==> src/rtl/reg_stream_ctrl.sv <==
// Host word stream to register datapath bridge: serialises register reads, deserialises writes.
// Optional macro REG_STREAM_CTRL_ERR_EN adds the err output and rejects illegal commands.
module reg_stream_ctrl #(
    parameter int unsigned WORD_W   = 32,
    parameter int unsigned DATA_W   = 256,
    parameter int unsigned NUM_REGS = 16,
    parameter int unsigned ADDR_W   = 4,
    parameter int unsigned LEN_W    = 4,
    parameter logic [NUM_REGS*LEN_W-1:0] LEN_TABLE = 64'h1555_1144_1888_1444
) (
    input  logic                clock,
    input  logic                reset,
    input  logic                in_valid,
    output logic                in_ready,
    input  logic [WORD_W-1:0]   in_data,
    output logic                out_valid,
    input  logic                out_ready,
    output logic [WORD_W-1:0]   out_data,
    output logic                out_last,
    output logic                busy,
`ifdef REG_STREAM_CTRL_ERR_EN
    output logic                err,
`endif
    output logic [ADDR_W-1:0]   reg_rd_sel,
    input  logic [DATA_W-1:0]   reg_rd_data,
    output logic [NUM_REGS-1:0] reg_wr_en,
    output logic [DATA_W-1:0]   reg_wr_data
);

    localparam int unsigned NWORDS = DATA_W / WORD_W;
    localparam int unsigned CNT_W  = (NWORDS > 1) ? $clog2(NWORDS) : 1;

    typedef enum logic [2:0] {
        S_IDLE,
        S_RD_WAIT,
        S_RD_STREAM,
        S_WR_COLLECT,
        S_WR_COMMIT
    } state_t;

    state_t                           state_q, state_d;
    logic [CNT_W-1:0]                 cnt_q, cnt_d;
    logic [CNT_W-1:0]                 last_q, last_d;
    logic [ADDR_W-1:0]                idx_q, idx_d;
    logic [ADDR_W-1:0]                rd_sel_q, rd_sel_d;
    logic [NWORDS-1:0][WORD_W-1:0]    buf_q, buf_d;
    logic [WORD_W-1:0]                out_data_q, out_data_d;
    logic                             out_last_q, out_last_d;
    logic                             out_valid_q, out_valid_d;
    logic                             in_ready_q, in_ready_d;
    logic                             busy_q, busy_d;
    logic [NUM_REGS-1:0]              wr_en_q, wr_en_d;
    logic [ADDR_W-1:0]                cmd_idx;
    logic                             cmd_illegal;

    // Table entry for a register as a last-word index; 0 means one word, oversize clamps to a full register.
    function automatic logic [CNT_W-1:0] len_m1(input logic [ADDR_W-1:0] idx);
        int unsigned ln;
        ln = 1;
        for (int i = 0; i < int'(NUM_REGS); i++) begin
            if (int'(idx) == i) ln = 32'(LEN_TABLE[i*LEN_W +: LEN_W]);
        end
        if (ln == 0) ln = 1;
        if (ln > NWORDS) ln = NWORDS;
        return CNT_W'(ln - 1);
    endfunction

    function automatic logic in_range(input logic [ADDR_W-1:0] idx);
        return 32'(idx) < NUM_REGS;
    endfunction

    assign cmd_idx = in_data[ADDR_W-1:0];

`ifdef REG_STREAM_CTRL_ERR_EN
    logic err_q, err_d;
    assign cmd_illegal = (|in_data[WORD_W-2:ADDR_W]) || !in_range(cmd_idx);
    assign err         = err_q;
`else
    logic unused_rsvd;
    assign unused_rsvd = ^in_data[WORD_W-2:ADDR_W];
    assign cmd_illegal = 1'b0;
`endif

    // Next state and next output values
    always_comb begin
        state_d    = state_q;
        cnt_d      = cnt_q;
        last_d     = last_q;
        idx_d      = idx_q;
        rd_sel_d   = rd_sel_q;
        buf_d      = buf_q;
        out_data_d = out_data_q;
        out_last_d = out_last_q;
        wr_en_d    = '0;
`ifdef REG_STREAM_CTRL_ERR_EN
        err_d      = 1'b0;
`endif
        case (state_q)
            S_IDLE: begin
                if (in_valid && in_ready_q) begin
                    if (cmd_illegal) begin
`ifdef REG_STREAM_CTRL_ERR_EN
                        err_d = 1'b1;
`endif
                    end else begin
                        idx_d  = cmd_idx;
                        last_d = len_m1(cmd_idx);
                        cnt_d  = '0;
                        if (in_data[WORD_W-1]) begin
                            state_d = S_WR_COLLECT;
                            buf_d   = '0;
                        end else begin
                            state_d  = S_RD_WAIT;
                            rd_sel_d = cmd_idx;
                        end
                    end
                end
            end
            S_RD_WAIT: begin
                // Snapshot so later writes cannot tear an in-flight read
                buf_d      = in_range(rd_sel_q) ? reg_rd_data : '0;
                state_d    = S_RD_STREAM;
                cnt_d      = '0;
                out_data_d = buf_d[0];
                out_last_d = (last_q == '0);
            end
            S_RD_STREAM: begin
                if (out_valid_q && out_ready) begin
                    if (cnt_q == last_q) begin
                        state_d    = S_IDLE;
                        out_last_d = 1'b0;
                    end else begin
                        cnt_d      = cnt_q + CNT_W'(1);
                        out_data_d = buf_q[cnt_d];
                        out_last_d = (cnt_d == last_q);
                    end
                end
            end
            S_WR_COLLECT: begin
                if (in_valid && in_ready_q) begin
                    buf_d[cnt_q] = in_data;
                    if (cnt_q == last_q) begin
                        state_d = S_WR_COMMIT;
                        if (in_range(idx_q)) wr_en_d = NUM_REGS'(1) << idx_q;
                    end else begin
                        cnt_d = cnt_q + CNT_W'(1);
                    end
                end
            end
            S_WR_COMMIT: state_d = S_IDLE;
            default:     state_d = S_IDLE;
        endcase
        in_ready_d  = (state_d == S_IDLE) || (state_d == S_WR_COLLECT);
        out_valid_d = (state_d == S_RD_STREAM);
        busy_d      = (state_d != S_IDLE);
    end

    always_ff @(posedge clock) begin
        if (reset) begin
            state_q     <= S_IDLE;
            cnt_q       <= '0;
            last_q      <= '0;
            idx_q       <= '0;
            rd_sel_q    <= '0;
            buf_q       <= '0;
            out_data_q  <= '0;
            out_last_q  <= 1'b0;
            out_valid_q <= 1'b0;
            in_ready_q  <= 1'b1;
            busy_q      <= 1'b0;
            wr_en_q     <= '0;
`ifdef REG_STREAM_CTRL_ERR_EN
            err_q       <= 1'b0;
`endif
        end else begin
            state_q     <= state_d;
            cnt_q       <= cnt_d;
            last_q      <= last_d;
            idx_q       <= idx_d;
            rd_sel_q    <= rd_sel_d;
            buf_q       <= buf_d;
            out_data_q  <= out_data_d;
            out_last_q  <= out_last_d;
            out_valid_q <= out_valid_d;
            in_ready_q  <= in_ready_d;
            busy_q      <= busy_d;
            wr_en_q     <= wr_en_d;
`ifdef REG_STREAM_CTRL_ERR_EN
            err_q       <= err_d;
`endif
        end
    end

    assign in_ready    = in_ready_q;
    assign out_valid   = out_valid_q;
    assign out_data    = out_data_q;
    assign out_last    = out_last_q;
    assign busy        = busy_q;
    assign reg_rd_sel  = rd_sel_q;
    assign reg_wr_en   = wr_en_q;
    assign reg_wr_data = buf_q;

endmodule

==> config.mk <==
export PLATFORM = ihp-sg13g2
export DESIGN_NAME = reg_stream_ctrl
export DESIGN_NICKNAME = d
export VERILOG_FILES = /design/src/rtl/reg_stream_ctrl.sv
export SDC_FILE = /design/constraint.sdc
export NUM_CORES = 1
export LEC_CHECK = 0
export ABC_AREA = 1
export BUFFER_PORTS_ARGS = -buffer_cell sg13g2_buf_4
export CAP_MARGIN = 20
export CORE_UTILIZATION = 30
export DETAILED_ROUTE_END_ITERATION = 10
export GPL_ROUTABILITY_DRIVEN = 0
export PLACE_DENSITY = 0.55
export SYNTH_ARGS = -nofsm -noshare
export SYNTH_HDL_FRONTEND = slang
export SYNTH_SLANG_ARGS = --single-unit
==> constraint.sdc <==
create_clock -name clock -period 1.1 [get_ports clock]
set_input_delay 0.165 -clock clock [delete_from_list [all_inputs] [get_ports clock]]
set_output_delay 0.165 -clock clock [all_outputs]
set_load 0.05 [all_outputs]
==> ihp-sg13g2_excerpts/config.mk <==
# From ihp-sg13g2/config.mk (excerpt)
# The design's config.mk overrides what is set with ?=.
export DONT_USE_CELLS += \
sg13g2_lgcp_1 \
sg13g2_sighold \
sg13g2_slgcp_1 \
sg13g2_dfrbp_2
export IO_PLACER_V ?= Metal2
export IO_PLACER_H ?= Metal3
export CORE_MARGIN ?= 17.5
export PLACE_DENSITY ?= 0.65
export MIN_ROUTING_LAYER    ?= Metal2
export MAX_ROUTING_LAYER    ?= Metal5
==> ihp-sg13g2_excerpts/tech.lef <==
# From ihp-sg13g2/lef/sg13g2_tech.lef (excerpt)
LAYER Metal1
  TYPE ROUTING ;
  DIRECTION HORIZONTAL ;
  PITCH 0.42 ;
  WIDTH 0.16 ;
END Metal1
LAYER Metal2
  TYPE ROUTING ;
  DIRECTION VERTICAL ;
  PITCH 0.48 ;
  WIDTH 0.20 ;
END Metal2
LAYER Metal3
  TYPE ROUTING ;
  DIRECTION HORIZONTAL ;
  PITCH 0.42 ;
  WIDTH 0.20 ;
END Metal3
LAYER Metal4
  TYPE ROUTING ;
  DIRECTION VERTICAL ;
  PITCH 0.48 ;
  WIDTH 0.20 ;
END Metal4
LAYER Metal5
  TYPE ROUTING ;
  DIRECTION HORIZONTAL ;
  PITCH 0.42 ;
  WIDTH 0.20 ;
END Metal5
# From ihp-sg13g2/lef/sg13g2_stdcell.lef (excerpt)
SITE CoreSite
  CLASS CORE ;
  SIZE 0.48 BY 3.78 ;
END CoreSite
==> ihp-sg13g2_excerpts/setRC.tcl <==
# From ihp-sg13g2/setRC.tcl (excerpt)
# Resistance in kohm and capacitance in pF, per um of wire. Final timing uses extracted values instead.
set_layer_rc -layer Metal2 -resistance 2.53519E-03 -capacitance 1.69121E-04
set_layer_rc -layer Metal3 -resistance 1.54329E-03 -capacitance 1.82832E-04
set_layer_rc -layer Metal4 -resistance 6.31424E-04 -capacitance 1.66454E-04
set_layer_rc -layer Metal5 -resistance 6.84051E-04 -capacitance 8.57431E-05
set_wire_rc -signal -resistance 2.07259E-03 -capacitance 1.73072E-04
set_wire_rc -clock -resistance 2.48603E-03 -capacitance 1.44812E-04
==> ihp-sg13g2_excerpts/cells.lib <==
/* Excerpt of the cell library that the flow read, with its values unchanged. It holds, for a
   selection of cell families, the type with the most instances after synthesis of the first run. It
   also covers part of the worst setup path after synthesis of the first run. Delay tables are given
   for some arcs of that path, cut to the rows and columns near its slews and loads. Everything else
   is left out. */
/* ihp-sg13g2/lib/sg13g2_stdcell_typ_1p20V_25C.lib */
library (sg13g2_stdcell_typ_1p20V_25C) {
  delay_model : table_lookup;
  capacitive_load_unit (1,pf);
  leakage_power_unit : "1pW";
  time_unit : "1ns";
  voltage_unit : "1V";
  nom_temperature : 25;
  nom_voltage : 1.2;
  operating_conditions (sg13g2_stdcell_typ_1p20V_25C) {
    process : 1;
    temperature : 25;
    voltage : 1.2;
  }
  lu_table_template (TIMING_DELAY_7x7ds1) {
    variable_1 : input_net_transition;
    variable_2 : total_output_net_capacitance;
  }
  cell (sg13g2_a21oi_1) {
    area : 9.072;
    cell_leakage_power : 114.477;
    pin (Y) {
      direction : "output";
      function : "!((A1*A2)+B1)";
      max_capacitance : 0.3;
    }
    pin (A1) {
      direction : "input";
      capacitance : 0.00301392;
      rise_capacitance : 0.00298592;
      fall_capacitance : 0.00304192;
    }
    pin (A2) {
      direction : "input";
      capacitance : 0.00304949;
      rise_capacitance : 0.00309582;
      fall_capacitance : 0.00300316;
    }
    pin (B1) {
      direction : "input";
      capacitance : 0.00287829;
      rise_capacitance : 0.0029488;
      fall_capacitance : 0.00280779;
    }
  }
  cell (sg13g2_buf_2) {
    area : 9.072;
    pin (X) {
      direction : "output";
      function : "A";
      max_capacitance : 0.6;
      timing () {
        related_pin : "A";
        timing_sense : positive_unate;
        timing_type : combinational;
        cell_rise (TIMING_DELAY_7x7ds1) {
          index_1 ("0.0186, 0.0966, 0.174");
          index_2 ("0.001, 0.0468, 0.078");
          values ( \
            "0.0560683, 0.126202, 0.169967", \
            "0.0935084, 0.164723, 0.20844", \
            "0.117733, 0.190429, 0.234213" \
          );
        }
      }
    }
    pin (A) {
      direction : "input";
      capacitance : 0.00261926;
      rise_capacitance : 0.002663;
      fall_capacitance : 0.00257552;
    }
  }
  cell (sg13g2_dfrbpq_1) {
    area : 48.9888;
    pin (Q) {
      direction : "output";
      function : "IQ";
      max_capacitance : 0.3;
      timing () {
        related_pin : "CLK";
        timing_sense : non_unate;
        timing_type : rising_edge;
        cell_rise (TIMING_DELAY_7x7ds1) {
          index_1 ("0.0186, 0.0966");
          index_2 ("0.039, 0.0648");
          values ( \
            "0.264872, 0.336742", \
            "0.303134, 0.374646" \
          );
        }
      }
    }
    pin (CLK) {
      direction : "input";
      capacitance : 0.00276968;
      rise_capacitance : 0.00296935;
      fall_capacitance : 0.00253673;
    }
    pin (D) {
      direction : "input";
      capacitance : 0.00141962;
      rise_capacitance : 0.00140953;
      fall_capacitance : 0.00142972;
    }
    pin (RESET_B) {
      direction : "input";
      capacitance : 0.00508666;
      rise_capacitance : 0.00509659;
      fall_capacitance : 0.00507838;
    }
    ff (IQ,IQN) {
      clear : "RESET_B'";
      clocked_on : "CLK";
      next_state : "D";
    }
  }
  cell (sg13g2_nand2_1) {
    area : 7.2576;
    cell_leakage_power : 81.2456;
    pin (Y) {
      direction : "output";
      function : "!(A*B)";
      max_capacitance : 0.3;
      timing () {
        related_pin : "B";
        timing_sense : negative_unate;
        timing_type : combinational;
        cell_rise (TIMING_DELAY_7x7ds1) {
          index_1 ("0.0186, 0.0966, 0.174");
          index_2 ("0.001, 0.0234");
          values ( \
            "0.0264791, 0.090237", \
            "0.0522366, 0.133473", \
            "0.0659379, 0.1681" \
          );
        }
        cell_fall (TIMING_DELAY_7x7ds1) {
          index_1 ("0.0186, 0.0966, 0.174, 0.3294, 0.6408");
          index_2 ("0.001, 0.0234");
          values ( \
            "0.0350609, 0.128175", \
            "0.0596944, 0.16506", \
            "0.0739712, 0.196359", \
            "0.0923331, 0.247586", \
            "0.116725, 0.327295" \
          );
        }
      }
    }
    pin (A) {
      direction : "input";
      capacitance : 0.00288593;
      rise_capacitance : 0.00292764;
      fall_capacitance : 0.00284422;
    }
    pin (B) {
      direction : "input";
      capacitance : 0.00297812;
      rise_capacitance : 0.00309603;
      fall_capacitance : 0.0028602;
    }
  }
  cell (sg13g2_nor2b_2) {
    area : 12.7008;
    pin (Y) {
      direction : "output";
      function : "!(A+!B_N)";
      max_capacitance : 0.6;
      timing () {
        related_pin : "A";
        timing_sense : negative_unate;
        timing_type : combinational;
        cell_rise (TIMING_DELAY_7x7ds1) {
          index_1 ("0.0186, 0.0966, 0.174");
          index_2 ("0.001, 0.0468");
          values ( \
            "0.0307219, 0.166918", \
            "0.0513053, 0.202243", \
            "0.0617032, 0.235822" \
          );
        }
      }
    }
    pin (A) {
      direction : "input";
      capacitance : 0.00567165;
      rise_capacitance : 0.00582798;
      fall_capacitance : 0.00551533;
    }
    pin (B_N) {
      direction : "input";
      capacitance : 0.00268047;
      rise_capacitance : 0.00272502;
      fall_capacitance : 0.00263592;
    }
  }
  cell (sg13g2_o21ai_1) {
    area : 9.072;
    cell_leakage_power : 126.64;
    pin (Y) {
      direction : "output";
      function : "!((A1+A2)*B1)";
      max_capacitance : 0.3;
    }
    pin (A1) {
      direction : "input";
      capacitance : 0.00337155;
      rise_capacitance : 0.00346418;
      fall_capacitance : 0.00327892;
    }
    pin (A2) {
      direction : "input";
      capacitance : 0.0033406;
      rise_capacitance : 0.00352754;
      fall_capacitance : 0.00315366;
    }
    pin (B1) {
      direction : "input";
      capacitance : 0.00320963;
      rise_capacitance : 0.00329962;
      fall_capacitance : 0.00311964;
    }
  }
}
=== Yosys cells after proc, flatten, opt, wreduce, memory -nomap -nowiden ===
Cells that the tools add are included.

* Input port bits: 292
* Logic and storage cells: 128
* Register bits after elaboration: 325
* Output and inout port bits: 312

* Mux-type cells: 51
* Shift-type cells: 1
* Order comparisons: 4
* Reduce and logical (&&, ||, !) cells: 20
* $add $sub $neg: 2
* Bitwise gates (word level): 4
* Equality and inequality tests: 27

{| class="wikitable"
|+ Operators with widths
! operator !! number
|-
| 256-bit two-way mux || 3
|-
| 32-bit two-way mux || 24
|-
| 256-bit case mux with 3 select lines || 1
|-
| 256-bit bitwise mux || 1
|-
| 32-bit binary-select mux with 3-bit select || 1
|-
| 32-bit demux with 3-bit select || 1
|-
| 32-bit case mux with 2 select lines || 1
|-
| 3-bit two-way mux || 13
|-
| 4-bit == test, second input constant || 8
|-
| 32-bit by 4-bit greater-than comparator with 1-bit output, second input constant || 1
|-
| 32-bit zero test || 1
|-
| 3-bit case mux with 4 select lines || 2
|-
| 4-bit by 3-bit == test with 1-bit output, second input constant || 4
|-
| 1-bit by 4-bit left shift with 16-bit output, first input constant || 1
|-
| 3-bit by 2-bit == test with 1-bit output, second input constant || 4
|-
| 2-bit inequality test, second input constant || 5
|-
| 3-bit zero test || 3
|-
| 4-bit by 2-bit == test with 1-bit output, second input constant || 2
|-
| 3-bit by 4-bit < comparator with 1-bit output, second input constant || 2
|-
| 4-bit AND reduction || 2
|-
| 3-bit == test || 2
|-
| 3-bit AND reduction || 2
|-
| 3-bit nonzero test || 2
|-
| 4-bit by 1-bit == test with 1-bit output, second input constant || 1
|-
| 15 further kinds || 22
|}

=== Logic depth before layout (Yosys ltp) ===
Gate-level depths: netlist of the first run.

* Word-level depth: 28
* Gate-level depth with buffers: 13
* Gate-level depth less buffers: 9

=== Worst setup path before layout of the first run ===
Ideal clock, no wire load.

* Kind: register to register
* From: register in_ready_q (netlist: in_ready)
* To: register buf_q, in the netlist reg_wr_data[233]
* Data required time: 0.980 ns
* Cell stages (with the launch flop): 10
* Clock period less this slack: 1.148 ns
* Setup slack: -0.048 ns
* Path buffers: 3
* Setup time: 0.120 ns
* Arrival: 1.028 ns
* Cells stage by stage: dfrbpq_1 -> nand2_1 -> nand2_1 -> nand2_1 -> nor2b_2 -> buf_8 -> buf_8 -> buf_2 -> nand2_1 -> nor2b_1

* Word-level cells in the longest chain between the ends: 3
* Elaborated cells on any way between the ends: 4
* Classes of those cells: eq/ne (2); reduce/logical (2)

{| class="wikitable"
|+ Ends and longest elaborated chain
! item !! line !! source
|-
| start, declared || 50 || <nowiki>logic in_ready_q, in_ready_d;</nowiki>
|-
| start signal, assigned || 185 || <nowiki>in_ready_q <= in_ready_d;</nowiki>
|-
| 1-bit logical AND * || 100, 140 ||
|-
| 2-bit inequality test (no line) || n/a ||
|-
| 4-bit AND reduction (no line) * || n/a ||
|-
| end signal, assigned || 181 || <nowiki>buf_q <= buf_d;</nowiki>
|-
| end, declared || 46 || <nowiki>logic [NWORDS-1:0][WORD_W-1:0] buf_q, buf_d;</nowiki>
|}

Mark *: on every way between the ends. The rest lies on a longest branch, timed or not.
A chain may end at the register's enable or synchronous reset.

=== Worst setup path after layout of the first run ===
* From: register cnt_q[0]
* To: register out_data_q[17] (netlist: out_data[17])

* Word-level cells in the longest chain between the ends: 6
* Elaborated cells on any way between the ends: 9
* Classes of those cells: add/sub (1); eq/ne (2); mux (5); reduce/logical (1)

{| class="wikitable"
|+ Ends and longest elaborated chain
! item !! line !! source
|-
| start, declared || 42 || <nowiki>logic [CNT_W-1:0] cnt_q, cnt_d;</nowiki>
|-
| start signal, assigned || 177 || <nowiki>cnt_q <= cnt_d;</nowiki>
|-
| 3-bit by 1-bit adder with 3-bit output || 133 || <nowiki>cnt_d = cnt_q + CNT_W'(1);</nowiki>
|-
| 32-bit binary-select mux with 3-bit select || 134 || <nowiki>out_data_d = buf_q[cnt_d];</nowiki>
|-
| 32-bit two-way mux (not written as such) || 134 ||
|-
| 32-bit two-way mux || 129 || <nowiki>if (cnt_q == last_q) begin</nowiki>
|-
| 32-bit two-way mux || 128 || <nowiki>if (out_valid_q && out_ready) begin</nowiki>
|-
| 32-bit case mux with 2 select lines || 98 || <nowiki>case (state_q)</nowiki>
|-
| end signal, assigned || 182 || <nowiki>out_data_q <= out_data_d;</nowiki>
|-
| end, declared || 47 || <nowiki>logic [WORD_W-1:0] out_data_q, out_data_d;</nowiki>
|}

Several ways; a longest one is shown, not always the timed one. The select of a mux whose other input is x is not followed.

=== The excerpt's cells in the synthesized netlist of the first run ===
{| class="wikitable"
|+ Cells by type
! cell !! number !! area (µm²)
|-
| nand2_1 || 564 || 4093.3
|-
| o21ai_1 || 544 || 4935.2
|-
| a21oi_1 || 334 || 3030.0
|-
| dfrbpq_1 || 324 || 15872.4
|-
| buf_2 || 99 || 898.1
|-
| nor2b_2 || 1 || 12.7
|-
| types not in the excerpt (22) || 1201 || 10855.5
|-
| total || 3067 || 39697.2
|}

=== Slew, load and delay along the worst setup path after synthesis of the first run ===
Ideal clock, no wire load.

* Kind: register to register
* Launch clock arrival: 0.0000 ns

{| class="wikitable"
|+ Arc by arc
! cell !! timing arc !! edge in and out !! slew at the input (ns) !! load capacitance (pF) !! cell delay (ns)
|-
| dfrbpq_1 || CLK -> Q || rise -> rise || 0.0000 || 0.0531 || 0.2951
|-
| nand2_1 || B -> Y || rise -> fall || 0.2221 || 0.0118 || 0.1433
|-
| nand2_1 || B -> Y || fall -> rise || 0.1008 || 0.0029 || 0.0601
|-
| nand2_1 || A -> Y || rise -> fall || 0.0420 || 0.0055 || 0.0571
|-
| nor2b_2 || A -> Y || fall -> rise || 0.0474 || 0.0087 || 0.0622
|-
| buf_8 || A -> X || rise -> rise || 0.0585 || 0.0603 || 0.0986
|-
| buf_8 || A -> X || rise -> rise || 0.0445 || 0.0297 || 0.0797
|-
| buf_2 || A -> X || rise -> rise || 0.0293 || 0.0310 || 0.1072
|-
| nand2_1 || B -> Y || rise -> fall || 0.0735 || 0.0022 || 0.0580
|-
| nor2b_1 || B_N -> Y || fall -> fall || 0.0350 || 0.0014 || 0.0670
|}

* Arrival: 1.0281 ns
* Data required time: 0.9804 ns
* Setup slack: -0.0477 ns

==> metrics, run 1 <==
Routed Wire Length about 170 mm; Vert. Die Dim about 400 µm; register area share after synthesis around 40%; CTS Buf Count 50; vias in the first global route ~25000; Reg-to-Reg Start cnt_q[0]; WL Metal4 ~9.5 mm; Reg-to-Reg End out_data[17]; largest delay contributor family on the critical path buffers and inverters; flops & latches, synth about 320; top post-synthesis cells by area dfrbpq_1, o21ai_1, nand2_1; fin crit share 117%; ys flop type dfrbpq_1; pin count of the biggest net entering global routing 9; mapped cell area 0.0397 mm²; crit path max fanout 7; clock skew about 11 ps; Critical Path AT between 1000 and 1500 ps; Die Area ~0.16 mm²; Pleak about 4.7 µW; share of layout cells above drive strength 1 between 30% and 40%; worst hold path endpoint out_data[24]; Yosys top cell by area dfrbpq_1; Worst Setup Start Kind flop; most frequent cell after synthesis nand2_1; highest clock rate between 0.7 and 0.8 GHz; Hold Vio Cnt, Final 0; Starting Density between 30% and 40%; die width roughly 400 µm; Top Layer Used Metal5; Rel. slew slack 87.0%; Num Clock Sinks roughly 320; worst path cell trace inv_2 -> nor2_2 -> buf_8 -> buf_2 -> buf_8 -> buf_2 -> nand2_2 -> nand2_1 -> nor2_1 -> a21oi_1 -> nand2_2 -> a21oi_2; dpl ws -407 ps; CTS tree built; # setup viols final approximately 320; Non-Filler Instances around 4500; HP Start reg_rd_data[24]; worst setup path startpoint cnt_q[0]; htree depth 3; first-pass GRT wire length 229 mm; syn avg cell area between 10 and 15 µm²; routed vias 26585; final worst path period need roughly 1300 ps; CP required about 1300 ps; tap cells 0; Netlist cell types 28; Layout Nets ~4700; Setup TNS -33560 ps; worst-margin pin slew ~330 ps; HP Class input port to flop; Max VDD drop between 30 and 40 mV; 1st-pass router iterations 5; Ys Warns 1; vias per cell 5.96; GRT Util Overall roughly an eighth; RSZ-0062 raised after global routing yes; WS Path Type flop to flop; CP endpoint kind flop; Worst Reg2Reg Path Length in Cells 12; Area Overhead vs Synth 65.9%; FF-to-FF setup slack -190 ps; end-of-flow core utilization between 50% and 60%; clock-pin transition on the worst setup and hold timing paths around 30 ps; violations in the final reports setup timing; hold path depth 3; Slew Limit Fails 0; wire length on Metal2 87.1 mm; slowest CP cell dfrbpq_2; worst skew pair latency roughly 300 ps; CTS root buffer buf_16; PortBufs 603; initial antenna violation count 0; Synth top area share between 30 and 40%; placed cells 4331; drt drc 0; I/O pin total roughly 600; run status finished with violations; max-fanout violation count 0; Critical Path Max Stage Delay 220 ps; PwrDens roughly 1200 mW/mm²; DR WL Metal3 72.7 mm; DRT iter0 DRCs 1933; ANT nets after route 0; num rows 95; n_diodes 0; Final HPWL DP about 140 mm; core footprint between 0.1 and 0.15 mm²; total gr overflow 0; MaxCap Viol Count 0; synth cell count leaders nand2_1, o21ai_1, a21oi_1, dfrbpq_1, nor2_1; final worst setup slack -191 ps; Routed wire per std cell about 38 µm; CTS Buffer Depth 3; cell count after synthesis ~3000; Worst Path Buf+Inv 5
## report_power, final
group	internal (µW)	switching (µW)	total, µW
registers	21400	3660	25100
clock network	7540	4130	11700
logic	21400	21800	43100
total	50300	29600	79900
## cells by family after synthesis
| kind of cell | after synthesis | share of synthesized area [%] |
|---|---|---|
| buf+inv | 467 | 10.8 |
| xor+xnor | 2 | 0.0731 |
| compound gates | 1076 | 25.5 |
| flops | 324 | 40.0 |
| simple gates | 1197 | 23.6 |
| other cells | 1 | 0.0183 |
## what timing repair did
action / CTS / global route
setup buffers: 34 / 43
pin swaps: 71 / 197
endpoints found under the setup margin: 315 / 325
hold buffers: 1 / 0
gates resized for setup: 391 / 497
hold endpoints to repair: 3 / 0
## worst max-delay path by stage
stage | slack, ps | to | cells after the start
floorplan | -10 | reg_wr_data[152] | 12
global placement | -310 | reg_wr_data[86] | 10
detailed placement | -410 | reg_wr_data[225] | 12
CTS | -170 | reg_wr_data[163] | 11
global route | -260 | out_data[19] | 11
finish | -190 | out_data[17] | 12
## state kept, by name (all words and copies together) (netlist names)
signal / cells
reg_wr_data: 256
out_data: 32
reg_wr_en: 16
idx_q: 4
reg_rd_sel: 4
cnt_q: 3
state_q: 3
last_q: 2
busy: 1
in_ready: 1
out_last: 1
out_valid: 1
## cells in the final DEF (no fill, tap or decap), drive strengths merged
cell type	Yosys	routed
nand2	571	571
xnor2	2	2
dlygate4sd3	0	1
a21oi	334	334
a221oi	3	3
tiehi	1	324
inv	152	153
nand3	58	58
a21o	1	1
nand2b	83	83
nor2b	157	157
nor2	308	308
o21ai	544	544
a22oi	194	194
and3	13	13
buf	315	1381
dfrbpq	324	324
nor3	5	5
nand4	2	2
## cell type report
class | count | area (µm²)
inverters | 152 | 974
fillers | 7723 | 64600
flip-flops and latches | 324 | 15900
clock buffers | 57 | 2590
clock inverters | 1 | 10.9
repair buffers | 1325 | 23100
tie cells | 324 | 2350
multi-input cells | 2275 | 21000
## metrics by stage
stage	hold WS, ps	instance area (µm²)	power [µW]
after CTS	27.7	61700	74600
final	81.5	65900	79900
after global placement	285	55800	58400
after floorplan	303	42200	42500
after global routing	15.5	65900	83000
after detailed placement	283	55800	58600
## routing by layer
layer   global-route usage [%]  up-vias
Metal1                       -    13025
Metal2                    32.9    12433
Metal3                    20.8     1091
Metal4                   0.639       36
Metal5                       0        -
## tightest hold or removal path, stage by stage
cell and delay [ps]:
buf_4 70, a21oi_2 60, a21oi_2 50
Note: power is estimated with default switching activity, not from simulation.
==> run 2: changes to the inputs <==
CORE_UTILIZATION = 36   (was 30)
PLACE_DENSITY = 0.63   (was 0.55)
==> run 2 against run 1 <==
  * Largest cell class unchanged
  * Utilization is 9.3 points higher
  * Final area is 1.0% lower
  * Combinational power is 4% lower
  * Via count is 1.2% higher
  * Die area is 15% lower
  * Sequential cell count stayed put
  * The flow still finishes with violations (setup timing)
  * First-iteration DRC count is 23% higher
  * Non-clock buffer count is 7 lower
==> metrics, run 2 (synthesis gave the netlist of run 1 again) <==
Die Area 0.135 mm²; PwrDens about 1200 mW/mm²; routed vias ~27000; WS Path Type flop to flop; Comb pwr share 53.1%; num rows just under 90; Routed Wire Length roughly 160 mm; most frequent cells in the layout buf_4, o21ai_1, nand2_1, tiehi, dfrbpq_1; n_diodes 0; Clock Power Share 14.8%; FF-to-FF setup slack -190 ps; largest delay contributor family on the critical path buffers and inverters; CTS root buffer buf_16; final worst path period need between 1000 and 1500 ps; Critical Path AT between 1000 and 1500 ps; first-pass GRT wire length 220 mm; vias in the first global route around 25000; core footprint around 0.11 mm²; Worst Reg2Reg Path Length in Cells 10; CTS Buffer Depth 3; # setup viols final between 300 and 400; worst-margin pin slew slightly above 300 ps; ANT nets after route 0; cell area after placement ~0.056 mm²; pin count of the biggest net entering global routing 9; Worst Setup Start Kind flop; Layout Nets roughly 4700; total gr overflow 0; clock skew 9.31 ps; htree depth 3; tap cells 0; Num Clock Sinks 324; Reg-to-Reg End reg_wr_data[50]; CP endpoint kind flop; worst path cell trace buf_1 -> nor2_2 -> buf_8 -> nand2_2 -> buf_8 -> buf_16 -> o21ai_1 -> o21ai_1 -> nor2_2 -> nor2_1; I/O pin total between 600 and 700; Critical Path Max Stage Delay approximately 210 ps; HP Class input port to flop; Reg-to-Reg Start cnt_q[1]; RSZ-0062 raised after global routing yes; Hold Vio Cnt, Final 0; most common cell after layout, fill and taps aside buf_4; Final HPWL DP between 100 and 150 mm; fin crit share 117%; Worst Path Buf+Inv 4; initial antenna violation count 0; Pleak approximately 3.4 µW; highest clock rate a little under 0.8 GHz; Max VDD drop ~47 mV; PortBufs roughly 600; crit path max fanout 7; share of layout cells above drive strength 1 between 30% and 40%; max reg flops about 260; Rel. slew slack between 80% and 90%; Non-Filler Instances 4451; worst hold path endpoint out_data[13]; dpl ws -341 ps; Slew Limit Fails 0; HP Start reg_rd_data[13]; DRT iter0 DRCs roughly 2400; worst skew pair latency between 200 and 300 ps; sw frac ~37%; Starting Density about 36%; CTS tree built; Internal ~49000 µW; violations in the final reports setup timing; CP required 1270 ps; Vert. Die Dim 367 µm; clock-pin transition on the worst setup and hold timing paths ~30 ps; Routed wire per std cell around 36 µm; max-fanout violation count 0; slowest CP cell dfrbpq_2; die width between 300 and 400 µm; MaxCap Viol Count 0; drt drc 0; CTS Buf Count 50; run status finished with violations; 1st-pass router iterations 5; placed cells approximately 4300; register share of total power around 32%; GRT Util Overall between 10% and 20%; hold path depth 3; NetSw between 20000 and 30000 µW; final worst setup slack -186 ps; Design Area, Final about 0.065 mm²; vias per cell 6.04; end-of-flow core utilization 59.8%; Area Overhead vs Synth 64.2%
-- run 2: layer usage --
layer,share of wire (%),wire length [µm],up-vias,GRT usage [%]
Metal1,-,-,12999,-
Metal5,0.12,193,-,0
Metal4,7.6,12300,28,1.08
Metal2,51,82000,12496,37.5
Metal3,42,67700,1376,22.6
-- run 2: cell type report --
cell class | count | area, µm²
Clock buffer | 57 | 2590
Inverter | 152 | 909
Clock inverter | 1 | 10.9
Multi-Input combinational cell | 2275 | 20900
Timing Repair Buffer | 1318 | 22600
Fill cell | 5875 | 43900
Tie cell | 324 | 2350
Sequential cell | 324 | 15900
-- run 2: metrics by stage --
step / setup TNS [ps] / total power (µW) / hold WS, ps
5_1_grt: -53390 / 80900 / 26.5
3_5_place_dp: -66600 / 58200 / 291
4_1_cts: -24920 / 74800 / 3.86
6_report: -35410 / 78100 / 83.0
3_3_place_gp: -62380 / 58000 / 284
2_1_floorplan: -2530 / 42500 / 303
-- run 2: worst max path at each step --
stage	depth (start not counted)	to	startpoint	slack (ps)
after floorplan	12	reg_wr_data[152]	state_q[0]	-10
after CTS	8	reg_wr_en[15]	cnt_q[1]	-150
after detailed placement	9	reg_wr_data[74]	cnt_q[2]	-340
after global placement	7	reg_wr_data[215]	cnt_q[2]	-340
final	10	reg_wr_data[50]	cnt_q[1]	-190
after global routing	12	out_data[24]	cnt_q[0]	-250
-- run 2: worst register-to-register path, stage by stage (launching register included) --
cell	delay (ps)
dfrbpq_2	210
buf_1	80
nor2_2	120
buf_8	130
nand2_2	90
buf_8	120
buf_16	80
o21ai_1	120
o21ai_1	120
nor2_2	70
nor2_1	30
-- run 2: power groups by stage --
stage | sequential, µW | combinational (µW) | clock, µW
2_1_floorplan | 29300 | 13200 | 0
3_3_place_gp | 25100 | 32900 | 0
3_5_place_dp | 25100 | 33100 | 0
4_1_cts | 25000 | 38300 | 11500
5_1_grt | 25400 | 43500 | 12000
6_report | 25000 | 41500 | 11600
-- run 2: repair_timing --
item / in CTS / in global routing
pin swaps: 147 / 242
setup buffers: 33 / 44
endpoints found under the setup margin: 316 / 324
gates resized for setup: 448 / 352
hold endpoints to repair: 2 / 2
hold buffers: 1 / 1
